<file path="src/rtl/shift_sequencer.sv">
// Control stage for an external 8-bit load/rotate/arithmetic-shift register: runs exactly N steps per command.
// Define PRESCALE_EN to space steps DIV clocks apart (visible stepping on board LEDs).
//
// state    | meaning
// ST_IDLE  | register held by reloading shadow; waiting for start
// ST_SYNC  | one cycle; register loads the freshly latched shadow
// ST_SHIFT | step on tick, reload shadow (hold) otherwise
// ST_DONE  | one-cycle done pulse, then back to idle
module shift_sequencer #(
    parameter int WIDTH = 8,
    parameter int CNT_W = 4,
    parameter int DIV   = 50000000
) (
    input  logic             clock,
    input  logic             reset,
    input  logic             start,
    input  logic [WIDTH-1:0] din,
    input  logic             dir_right,
    input  logic             arith,
    input  logic [CNT_W-1:0] count,
    output logic             ParallelLoadn,
    output logic             RotateRight,
    output logic             ASRight,
    output logic [WIDTH-1:0] Data_OUT,
    output logic             busy,
    output logic             done,
    output logic [WIDTH-1:0] shadow_q
);

    localparam logic [1:0] ST_IDLE  = 2'd0;
    localparam logic [1:0] ST_SYNC  = 2'd1;
    localparam logic [1:0] ST_SHIFT = 2'd2;
    localparam logic [1:0] ST_DONE  = 2'd3;

    logic [1:0]       state;
    logic [1:0]       state_nxt;
    logic [WIDTH-1:0] shadow;
    logic [WIDTH-1:0] shadow_nxt;
    logic [WIDTH-1:0] shadow_step;
    logic [CNT_W-1:0] cnt;
    logic [CNT_W-1:0] cnt_nxt;
    logic             dir_q;
    logic             arith_q;
    logic             tick;
    logic             step;
    logic             accept;

    generate
        if (DIV < 1) begin : g_div_check
            $error("shift_sequencer: DIV must be at least 1");
        end
    endgenerate

`ifdef PRESCALE_EN
    localparam int              PS_W    = (DIV > 1) ? $clog2(DIV) : 1;
    localparam logic [PS_W-1:0] PS_LAST = PS_W'(DIV - 1);

    logic [PS_W-1:0] ps_cnt;

    // Held at zero outside SHIFT so the first step lands DIV cycles after entry.
    always_ff @(posedge clock or posedge reset) begin
        if (reset) begin
            ps_cnt <= '0;
        end else if (state != ST_SHIFT) begin
            ps_cnt <= '0;
        end else if (ps_cnt == PS_LAST) begin
            ps_cnt <= '0;
        end else begin
            ps_cnt <= ps_cnt + PS_W'(1);
        end
    end

    assign tick = (ps_cnt == PS_LAST);
`else
    assign tick = 1'b1;
`endif

    assign step   = (state == ST_SHIFT) && tick;
    assign accept = (state == ST_IDLE) && start;

    // Mirrors what the external register does when ParallelLoadn is high.
    always_comb begin
        if (!dir_q) begin
            shadow_step = {shadow[WIDTH-2:0], shadow[WIDTH-1]};
        end else if (arith_q) begin
            shadow_step = {shadow[WIDTH-1], shadow[WIDTH-1:1]};
        end else begin
            shadow_step = {shadow[0], shadow[WIDTH-1:1]};
        end
    end

    always_comb begin
        state_nxt  = state;
        shadow_nxt = shadow;
        cnt_nxt    = cnt;
        case (state)
            ST_IDLE: begin
                if (start) begin
                    state_nxt  = ST_SYNC;
                    shadow_nxt = din;
                    cnt_nxt    = count;
                end
            end
            ST_SYNC: begin
                state_nxt = (cnt != '0) ? ST_SHIFT : ST_DONE;
            end
            ST_SHIFT: begin
                if (tick) begin
                    shadow_nxt = shadow_step;
                    cnt_nxt    = (cnt != '0) ? cnt - CNT_W'(1) : '0;
                    if (cnt <= CNT_W'(1)) begin
                        state_nxt = ST_DONE;
                    end
                end
            end
            ST_DONE: begin
                state_nxt = ST_IDLE;
            end
            default: begin
                state_nxt = ST_IDLE;
            end
        endcase
    end

    always_ff @(posedge clock or posedge reset) begin
        if (reset) begin
            state  <= ST_IDLE;
            shadow <= '0;
            cnt    <= '0;
        end else begin
            state  <= state_nxt;
            shadow <= shadow_nxt;
            cnt    <= cnt_nxt;
        end
    end

    always_ff @(posedge clock or posedge reset) begin
        if (reset) begin
            dir_q   <= 1'b0;
            arith_q <= 1'b0;
        end else if (accept) begin
            dir_q   <= dir_right;
            arith_q <= arith;
        end
    end

    // The register has no enable: every non-step cycle reloads the shadow so Q holds.
    assign ParallelLoadn = step;
    assign RotateRight   = (state != ST_IDLE) && dir_q;
    assign ASRight       = (state != ST_IDLE) && dir_q && arith_q;
    assign Data_OUT      = shadow;
    assign busy          = (state != ST_IDLE);
    assign done          = (state == ST_DONE);
    assign shadow_q      = shadow;

endmodule

</file>
<file path="config.mk">
export PLATFORM = ihp-sg13g2
export DESIGN_NAME = shift_sequencer
export DESIGN_NICKNAME = d
export VERILOG_FILES = /design/src/rtl/shift_sequencer.sv
export SDC_FILE = /design/constraint.sdc
export NUM_CORES = 1
export LEC_CHECK = 0
export BUFFER_PORTS_ARGS = -buffer_cell sg13g2_buf_2
export CORE_AREA = 18 18 82 85
export CTS_CLUSTER_SIZE = 5
export DETAILED_ROUTE_END_ITERATION = 10
export DIE_AREA = 0 0 100 103
export PLACE_DENSITY = 0.73
export RECOVER_POWER = 100
export SETUP_SLACK_MARGIN = 0.2
export SKIP_LAST_GASP = 1
export SLEW_MARGIN = 20
export SYNTH_ARGS = -nofsm -noshare
export SYNTH_HDL_FRONTEND = slang
export SYNTH_SLANG_ARGS = --single-unit
</file>
<file path="constraint.sdc">
create_clock -name clock -period 0.8 [get_ports clock]
set_input_delay 0.04 -clock clock [delete_from_list [all_inputs] [get_ports clock]]
set_output_delay 0.04 -clock clock [all_outputs]
set_load 0.01 [all_outputs]
</file>
==> results of run 1 <==
## flip-flops by register name, indices dropped and copies added (netlist names)
| signal | flops |
|---|---|
| cnt | 4 |
| state | 2 |
| dir_q | 1 |
| arith_q | 1 |
| Data_OUT | 8 |
## metal layers
metal,track usage (%),share of wire [%],vias to the layer above
Metal5,0,0,-
Metal4,0.2764,3.4,0
Metal3,8.324,41,22
Metal2,14.56,56,396
Metal1,-,-,506
## worst max-delay path, stage by stage (launching register included)
cell and delay (ps):
dfrbpq_2 200, or2_2 150, buf_1 80, nor2_2 100
mux2_1 180
## how the worst min path moves through the flow
| stage | endpoint | cells after the start |
|---|---|---|
| 2_1_floorplan | cnt[3]$_DFFE_PP0P_ | 2 |
| 3_3_place_gp | cnt[3]$_DFFE_PP0P_ | 3 |
| 3_5_place_dp | cnt[3]$_DFFE_PP0P_ | 3 |
| 4_1_cts | cnt[3]$_DFFE_PP0P_ | 3 |
| 5_1_grt | cnt[3]$_DFFE_PP0P_ | 3 |
| 6_report | cnt[3]$_DFFE_PP0P_ | 3 |
## per-stage QoR
step                instances  area [um2]  power, uW
global route              166        2353       4905
floorplan                 108        1796       3307
finish                    166        2353       4592
global placement          140        2061       3781
CTS                       159        2277       4476
detailed placement        140        2061       3833
## power by group
part | internal, uW | switching, uW | total [uW]
sequential | 1660 | 318 | 1980
clock | 165 | 185 | 350
combinational | 1260 | 1000 | 2260
total | 3090 | 1500 | 4590
## timing repair
item / CTS / global route
hold endpoints to repair: 0 / 0
gates resized for setup: 17 / 9
setup buffers: 11 / 7
gates cloned: 0 / 0
endpoints found under the setup margin: 31 / 31
pin swaps: 8 / 4
## cell usage after synthesis (all sizes together)
library cell | n | area, um2
a22oi | 17 | 184.4
dfrbpq | 16 | 783.8
buf | 15 | 161.5
o21ai | 12 | 108.9
mux2 | 9 | 163.3
nor2 | 7 | 61.69
inv | 6 | 34.47
a21oi | 4 | 36.29
nand2 | 4 | 29.03
nand3 | 4 | 36.29
and2 | 3 | 27.22
nor3 | 3 | 27.22
nand2b | 2 | 23.59
or2 | 2 | 19.96
a21o | 1 | 12.70
and3 | 1 | 12.70
nor2b | 1 | 9.072
xor2 | 1 | 14.52
## logic make-up (layout without fill, tap and decap cells)
| kind of cell | after synthesis | after routing | synth area share [%] |
|---|---|---|---|
| AO/OA/AOI/OAI | 34 | 34 | 19.60 |
| AND/OR/NAND/NOR | 27 | 27 | 14.13 |
| buffers and inverters | 21 | 79 | 11.22 |
| flip-flops | 16 | 16 | 44.88 |
| multiplexers | 9 | 9 | 9.349 |
| XOR/XNOR | 1 | 1 | 0.8310 |
## layout make-up
| cell class | instances | area, um2 | share of cell area, % |
|---|---|---|---|
| sequential | 16 | 789.3 | 33.54 |
| inverter | 6 | 38.10 | 1.619 |
| clock buffer | 8 | 67.13 | 2.853 |
| timing repair buffer | 65 | 662.3 | 28.14 |
| multi-input combinational | 71 | 796.5 | 33.85 |
==> results.ini, run 1 <==
[timing]
finClkSkew_ps=15.24
setup_ws_ps=-31.46
drv_fanout=0
report.final.slew_viol_count=0
fin_setup_tns_ps=-91.85
fmaxAchievable_mhz=1203
hold_violations=0
setup_viol=5
fin_crit_ps=831.5
rsz0062_at_grt=true
post-route-period-util_pct=103.9
holdWs_ps=32.75
slew_headroom_pct=91.71
worstMarginPinSlew_ps=207.9

[layout]
fin_util_pct=57.80
n_antenna_cell=0
area_delta_synth_final_pct=34.68
fillerInstances=237
drive_above_1_share_pct=33.73
fin_nets=182
final_common_cell=buf_2
layout_common_cells=buf_2 (35), buf_1 (31), a22oi_1 (17), dfrbpq_1 (13), o21ai_1 (12)

[routing]
wl_metal3_um=1657
first_pass_iters=4
wl_metal2_um=2293
vias_per_cell=5.566
drt_wl_total_um=4087
wl_per_cell_um=24.62
ant_nets=0
vias=924
drtIter0Drc=86
drc=0
wl_metal4_um=137

[yosys]
synth_seq_area_share_pct=44.88
syn_area_mm2=0.001747
synth_warnings=1
synth_fp_nets=125
synth_cell_types=24
synth_cells=108
ys_ff_latch=16
syn_avg_cell_area_um2=16.18

[floorplan]
die-area_mm2=0.01030
start_util_pct=42.91
nWellTaps=0
die_h_um=103
fp.dieW_um=100
core-area_mm2=0.004072
rows=17
io_pins=38

[critical_path]
arrival_ps=900
cp-endpoint=arith_q$_DFFE_PP0P_
cp-start-kind=register
cp.required_ps=870
r2r-start=state[1]$_DFFE_PP0P_
crit_path_max_fanout=4
path_class=register to register
reg2reg_slack_ps=-30
reg2regPathDepth=4
cp-end-kind=register
regToRegEndpoint=arith_q$_DFFE_PP0P_
startpoint=state[1]$_DFFE_PP0P_

[cts]
h-tree-depth=2
hold_buffers=0
clk_latency_ps=200
clkTransAtPathRegs_ps=50
cts_tree=done
cts_sinks=16
numCtsBuffers=5
clockBufferDepth=2
cts_root_buf=buf_2

[status]
violations=negative setup slack
status=finished with violations

[flow_run]
max_cap_viol_count=0

[hold_path]
hp-start=count[3]
hp-class=input port to register

[placement]
dp_hpwl_um=3053
portBuffers=37
place_ws_ps=41.56
place_congestion=0.4918

[grt]
grt_pass1_wl_um=6199
first_global_vias=972
grt_max_degree=9
grt-ovfl-total=0
grtUsageTotal_pct=5.636
grt_antenna_before_repair=0

[pwr]
p_leak_uw=0.1229
powerDensity_mw_per_mm2=1951
ir_worst_vdd_mv=10.77

Power figures use the tool's default switching activity.
==> run 2, diff against run 1 <==
- CORE_AREA: 18 18 82 85 -> 18 18 81 84
- DIE_AREA: 0 0 100 103 -> 0 0 99 102
- PLACE_DENSITY: 0.73 -> 0.72
- clock period: 0.8 -> 0.9 ns (I/O delays scaled with it)
==> run 2 against run 1 <==
Against the previous run: the flow now finishes without violations; via count increased by 3.7%; critical path depth unchanged; sequential share of layout area increased by 0.55 points; utilization decreased by 0.061 points; sequential power decreased by 11%; critical endpoint unchanged; highest routed layer unchanged.
==> results.ini, run 2 (synthesis gave the netlist of run 1 again) <==
[floorplan]
die_h_um=102  ; -0.97%
die-area_mm2=0.01010  ; -2.0%
rows=17  ; unchanged
nWellTaps=0  ; unchanged
start_util_pct=43.57  ; +0.66 points
io_pins=38  ; unchanged
core-area_mm2=0.004010  ; -1.5%
fp.dieW_um=99  ; -1.0%

[pwr]
p_leak_uw=0.1212  ; -1.4%
powerDensity_mw_per_mm2=1772  ; -9.2%
ir_worst_vdd_mv=8.573  ; -20%
p_total_uw=4103  ; -11%

[layout]
layout_common_cells=buf_1 (31), buf_2 (27), a22oi_1 (17), dfrbpq_1 (13), o21ai_1 (12)
drive_above_1_share_pct=30.63  ; -3.1 points
final_common_cell=buf_1
largest_reg_flops=8  ; unchanged
fillerInstances=233  ; -1.7%
fin_nets=179  ; -1.6%
area_delta_synth_final_pct=32.50
n_antenna_cell=0  ; unchanged
stdcell_count=160  ; -3.6%

[timing]
setup_viol=0  ; -5
drv_fanout=0  ; unchanged
report.final.slew_viol_count=0  ; unchanged
rsz0062_at_grt=true
slew_headroom_pct=91.11  ; -0.60 points
hold_violations=0  ; unchanged
post-route-period-util_pct=95.61  ; -8.3 points
fin_crit_ps=860.5  ; +28.99 ps
finClkSkew_ps=7.275  ; -7.963 ps
worstMarginPinSlew_ps=222.9  ; +15.05 ps
fmaxAchievable_mhz=1162  ; -3.4%

[grt]
grt-ovfl-total=0  ; unchanged
grt_max_degree=9  ; unchanged
first_global_vias=950  ; -2.3%
grt_pass1_wl_um=6292  ; +1.5%
grtUsageTotal_pct=6.028  ; +0.39 points
grt_antenna_before_repair=0  ; unchanged

[placement]
dp.cells=140  ; unchanged
place_congestion=0.4718  ; -4.1%
portBuffers=37  ; unchanged
dp_hpwl_um=2903  ; -4.9%

[cts]
clk_latency_ps=190  ; about the same
numCtsBuffers=5  ; unchanged
h-tree-depth=2  ; unchanged
cts_sinks=16  ; unchanged
hold_buffers=0  ; unchanged
cts_root_buf=buf_2
clockBufferDepth=2  ; unchanged
cts_tree=done
clkTransAtPathRegs_ps=60  ; about the same

[critical_path]
path_class=register to register
crit_path_max_fanout=5  ; +1
arrival_ps=930  ; +30 ps
cp-start-kind=register
cp-end-kind=register
cp.required_ps=970  ; +100 ps

[flow_run]
max_cap_viol_count=0  ; unchanged

[routing]
first_pass_iters=4  ; unchanged
vias=958  ; +3.7%
drtIter0Drc=72  ; -16%
drt_wl_total_um=4370  ; +6.9%
wl_per_cell_um=27.31  ; +11%
drc=0  ; unchanged
ant_nets=0  ; unchanged
vias_per_cell=5.988  ; +7.6%

[status]
status=finished clean

[hold_path]
hp-class=input port to register

==> run 2: changes by cell type in the layout (fill, tap and decap cells not counted), sizes merged <==
| cell | previous run | this run |
|---|---|---|
| buf | 73 | 67 |
==> run 2: metal layers <==
layer / up-vias / GRT usage (%) / wire (um)
Metal2: 427 / 16.69 / 2565
Metal1: 498 / - / -
Metal3: 33 / 8.287 / 1603
Metal4: 0 / 0 / 200
Metal5: - / 0 / 0
==> run 2: power by group <==
part	internal, uW	switching [uW]
Sequential	1480	297
Combinational	1140	911
Clock	110	165
Total	2730	1370
==> run 2: cell type report <==
cell class	count	area, um2	area share, %
clock buffers	5	45.36	1.959
inverters	6	38.10	1.646
multi-input cells	71	792.9	34.25
flip-flops and latches	16	789.3	34.09
repair buffers	62	649.6	28.06
==> run 2: final timing paths <==
check                                      from                      end  slack [ps]  cells past startpoint
setup / recovery           state[0]$_DFFE_PP0P_      arith_q$_DFFE_PP0P_          40                      4
setup reg to reg           state[0]$_DFFE_PP0P_      arith_q$_DFFE_PP0P_          40                      4
max in group asynchronous                 reset  Data_OUT[4]$_DFFE_PP0P_         570                      3
min in group asynchronous                 reset     state[1]$_DFFE_PP0P_         300                      3
hold reg to reg              cnt[3]$_DFFE_PP0P_       cnt[2]$_DFFE_PP0P_         340                      2
hold / removal                         count[3]       cnt[3]$_DFFE_PP0P_          20                      3
==> run 2: metrics by stage <==
stage          setup slack [ps]  setup TNS [ps]  utilization, %  hold WS [ps]  cell area (um2)
6_report                  39.54               0           57.74         23.17             2315
3_3_place_gp              127.8               0           50.32         230.3             2018
4_1_cts                   75.12               0           54.52         18.25             2186
2_1_floorplan             115.0               0               -         155.6             1762
3_5_place_dp              85.35               0           50.32         228.0             2018
5_1_grt                  -14.93          -31.36           57.74         7.632             2315
==> run 2: repair_timing <==
item / CTS / global route
cloned: 0 / 0
setup buffers: 9 / 6
setup endpoints to repair: 20 / 21
pin swaps: 10 / 5
gates resized for setup: 8 / 16
==> run 2: worst max-delay path, stage by stage, from the launching register on <==
cell and delay (ps):
dfrbpq_2 220, or2_2 150, buf_4 90, nor2_2 110
mux2_1 190
==> run 3, diff against run 2 <==
- CELL_PAD_IN_SITES_DETAIL_PLACEMENT: not set -> 1
- CELL_PAD_IN_SITES_GLOBAL_PLACEMENT: not set -> 2
- CORE_AREA: 18 18 81 84 -> 18 18 95 98
- DIE_AREA: 0 0 99 102 -> 0 0 113 116
- PLACE_DENSITY: 0.72 -> not set
- PLACE_DENSITY_LB_ADDON: not set -> 0.1
==> run 3 against run 2 <==
Against the previous run: critical path depth grew 2; first-iteration DRC count is 51% lower; utilization down 17 points; flip-flop and latch count stayed put; highest routed layer unchanged; total power is 1.7% higher; combinational power barely moved; worst setup slack gained 27 ps.
==> results.ini, run 3 (synthesis gave the netlist of run 1 again) <==
[layout]
drive_above_1_share_pct=30.86  ; +0.24 points
final_common_cell=buf_1
fin_nets=181  ; +1.1%
area_delta_synth_final_pct=34.16
multi_input_area_um2=787.5  ; -0.69%
largest_reg_flops=8  ; unchanged
layout_common_cells=buf_1 (32), buf_2 (23), a22oi_1 (17), dfrbpq_1 (13), o21ai_1 (12)
ff_latch_area_um2=789.3  ; unchanged
n_antenna_cell=0  ; unchanged
stdcell_area_mm2=0.002344  ; +1.3%
fillerInstances=437  ; +88%

[placement]
dp_hpwl_um=3529  ; +22%
place_congestion=0.4958  ; +5.1%
placed_area_mm2=0.002005  ; -0.63%
portBuffers=37  ; unchanged

[timing]
post-route-period-util_pct=92.55  ; -3.1 points
finClkSkew_ps=4.741  ; -2.534 ps
setup_viol=0  ; unchanged
report.final.slew_viol_count=0  ; unchanged
rsz0062_at_grt=true
hold_violations=0  ; unchanged
slew_headroom_pct=89.41  ; -1.7 points
fin_setup_tns_ps=0  ; unchanged
worstMarginPinSlew_ps=265.6  ; +42.69 ps
fin_crit_ps=833.0  ; -27.47 ps
fmaxAchievable_mhz=1201  ; +3.3%
drv_fanout=0  ; unchanged

[critical_path]
cp-start-kind=register
path_class=register to register
regToRegEndpoint=Data_OUT[5]$_DFFE_PP0P_
slowest_delay_ps=200  ; -20 ps
r2r-start=state[0]$_DFFE_PP0P_
reg2regPathDepth=6  ; +2
cp-end-kind=register
crit_path_max_fanout=7  ; +2
worstPathCellList=buf_2, nand2b_2, inv_4, buf_8, a22oi_1, o21ai_1
reg2reg_slack_ps=70  ; +30 ps
arrival_ps=890  ; -40 ps
crit_slowest_cell=dfrbpq_2
cp.required_ps=950  ; -20 ps

[hold_path]
hp-class=input port to register
min_path_cells=3  ; unchanged
hp-start=count[3]
whs_endpoint=cnt[3]$_DFFE_PP0P_

[routing]
wl_metal3_um=2155  ; +34%
wl_per_cell_um=28.77  ; +5.3%
vias=941  ; -1.8%
drtIter0Drc=35  ; -51%
vias_per_cell=5.809  ; -3.0%
wl_metal4_um=16  ; -92%
ant_nets=0  ; unchanged
first_pass_iters=4  ; unchanged
drt_wl_total_um=4661  ; +6.7%
drc=0  ; unchanged
wl_metal2_um=2489  ; -3.0%

[cts]
hold_buffers=0  ; unchanged
h-tree-depth=2  ; unchanged
clkTransAtPathRegs_ps=40  ; -20 ps
clk_latency_ps=180  ; about the same
cts_sinks=16  ; unchanged
clockBufferDepth=2  ; unchanged
numCtsBuffers=5  ; unchanged
cts_root_buf=buf_4
cts_tree=done

[floorplan]
io_pins=38  ; unchanged
die-area_mm2=0.01311  ; +30%
core-area_mm2=0.005770  ; +44%
start_util_pct=30.28  ; -13 points
rows=20  ; +3
fp.dieW_um=113  ; +14%
nWellTaps=0  ; unchanged
die_h_um=116  ; +14%

[pwr]
ir_worst_vdd_mv=13.80  ; +61%
powerDensity_mw_per_mm2=1780  ; +0.43%
p_leak_uw=0.2104  ; +74%

[grt]
grt_pass1_wl_um=7128  ; +13%
grt-ovfl-total=0  ; unchanged
grt_max_degree=9  ; unchanged
first_global_vias=1018  ; +7.2%
grt_antenna_before_repair=0  ; unchanged
grtUsageTotal_pct=5.042  ; -0.99 points

[status]
status=finished clean

[flow_run]
max_cap_viol_count=0  ; unchanged

==> run 3: cell types whose count changed in the layout (fill, tap and decap cells not counted), sizes merged <==
cell	change
buf	+2
==> run 3: how the worst max path moves through the flow <==
stage	start	to	slack [ps]
after CTS	state[1]$_DFFE_PP0P_	ASRight	70
final	state[0]$_DFFE_PP0P_	Data_OUT[5]$_DFFE_PP0P_	70
after detailed placement	state[1]$_DFFE_PP0P_	state[1]$_DFFE_PP0P_	60
after global placement	state[1]$_DFFE_PP0P_	state[1]$_DFFE_PP0P_	80
after global routing	state[0]$_DFFE_PP0P_	ASRight	10
after floorplan	state[1]$_DFFE_PP0P_	arith_q$_DFFE_PP0P_	110
==> run 3: what timing repair did <==
item                                    4_1_cts  5_1_grt
resized for setup                            16        9
pin swaps                                    10        8
endpoints found under the setup margin       21       20
setup buffers                                12        5
endpoints found under the hold margin         0        0
==> run 3: layout make-up <==
cell class / count / share of cell area (%)
Multi-Input combinational cell: 71 / 33.59
Clock buffer: 5 / 3.096
Sequential cell: 16 / 33.67
Timing Repair Buffer: 64 / 28.02
Inverter: 6 / 1.625
==> run 3: metal layers <==
layer   vias up  GRT usage [%]  share of wire (%)
Metal5        -              0                  0
Metal4        0              0               0.34
Metal3        6          8.536                 46
Metal2      434          11.93                 53
Metal1      501              -                  -
==> run 3: power by group <==
| part | switching, uW | internal (uW) | total (uW) |
|---|---|---|---|
| registers | 282 | 1480 | 1760 |
| logic | 922 | 1120 | 2040 |
| clock network | 167 | 203 | 371 |
| total | 1370 | 2800 | 4170 |
==> run 3: stage by stage <==
stage | hold WS [ps] | instances | worst slack [ps] | utilization (%) | power [uW]
4_1_cts | 34.59 | 157 | 70.41 | 39.40 | 4078
2_1_floorplan | 155.6 | 108 | 115.0 | - | 2884
3_5_place_dp | 231.6 | 140 | 64.76 | 34.75 | 3359
6_report | 38.20 | 162 | 67.01 | 40.63 | 4172
3_3_place_gp | 226.5 | 140 | 77.97 | 34.75 | 3331
5_1_grt | 35.47 | 162 | 13.11 | 40.63 | 4471
==> run 3: worst max-delay path, delay by kind of cell (launching register included) <==
| family | cells | cell delay, ps |
|---|---|---|
| AO/OA/AOI/OAI | 2 | 130 |
| buffers and inverters | 3 | 240 |
| flip-flops | 1 | 200 |
| AND/OR/NAND/NOR | 1 | 140 |
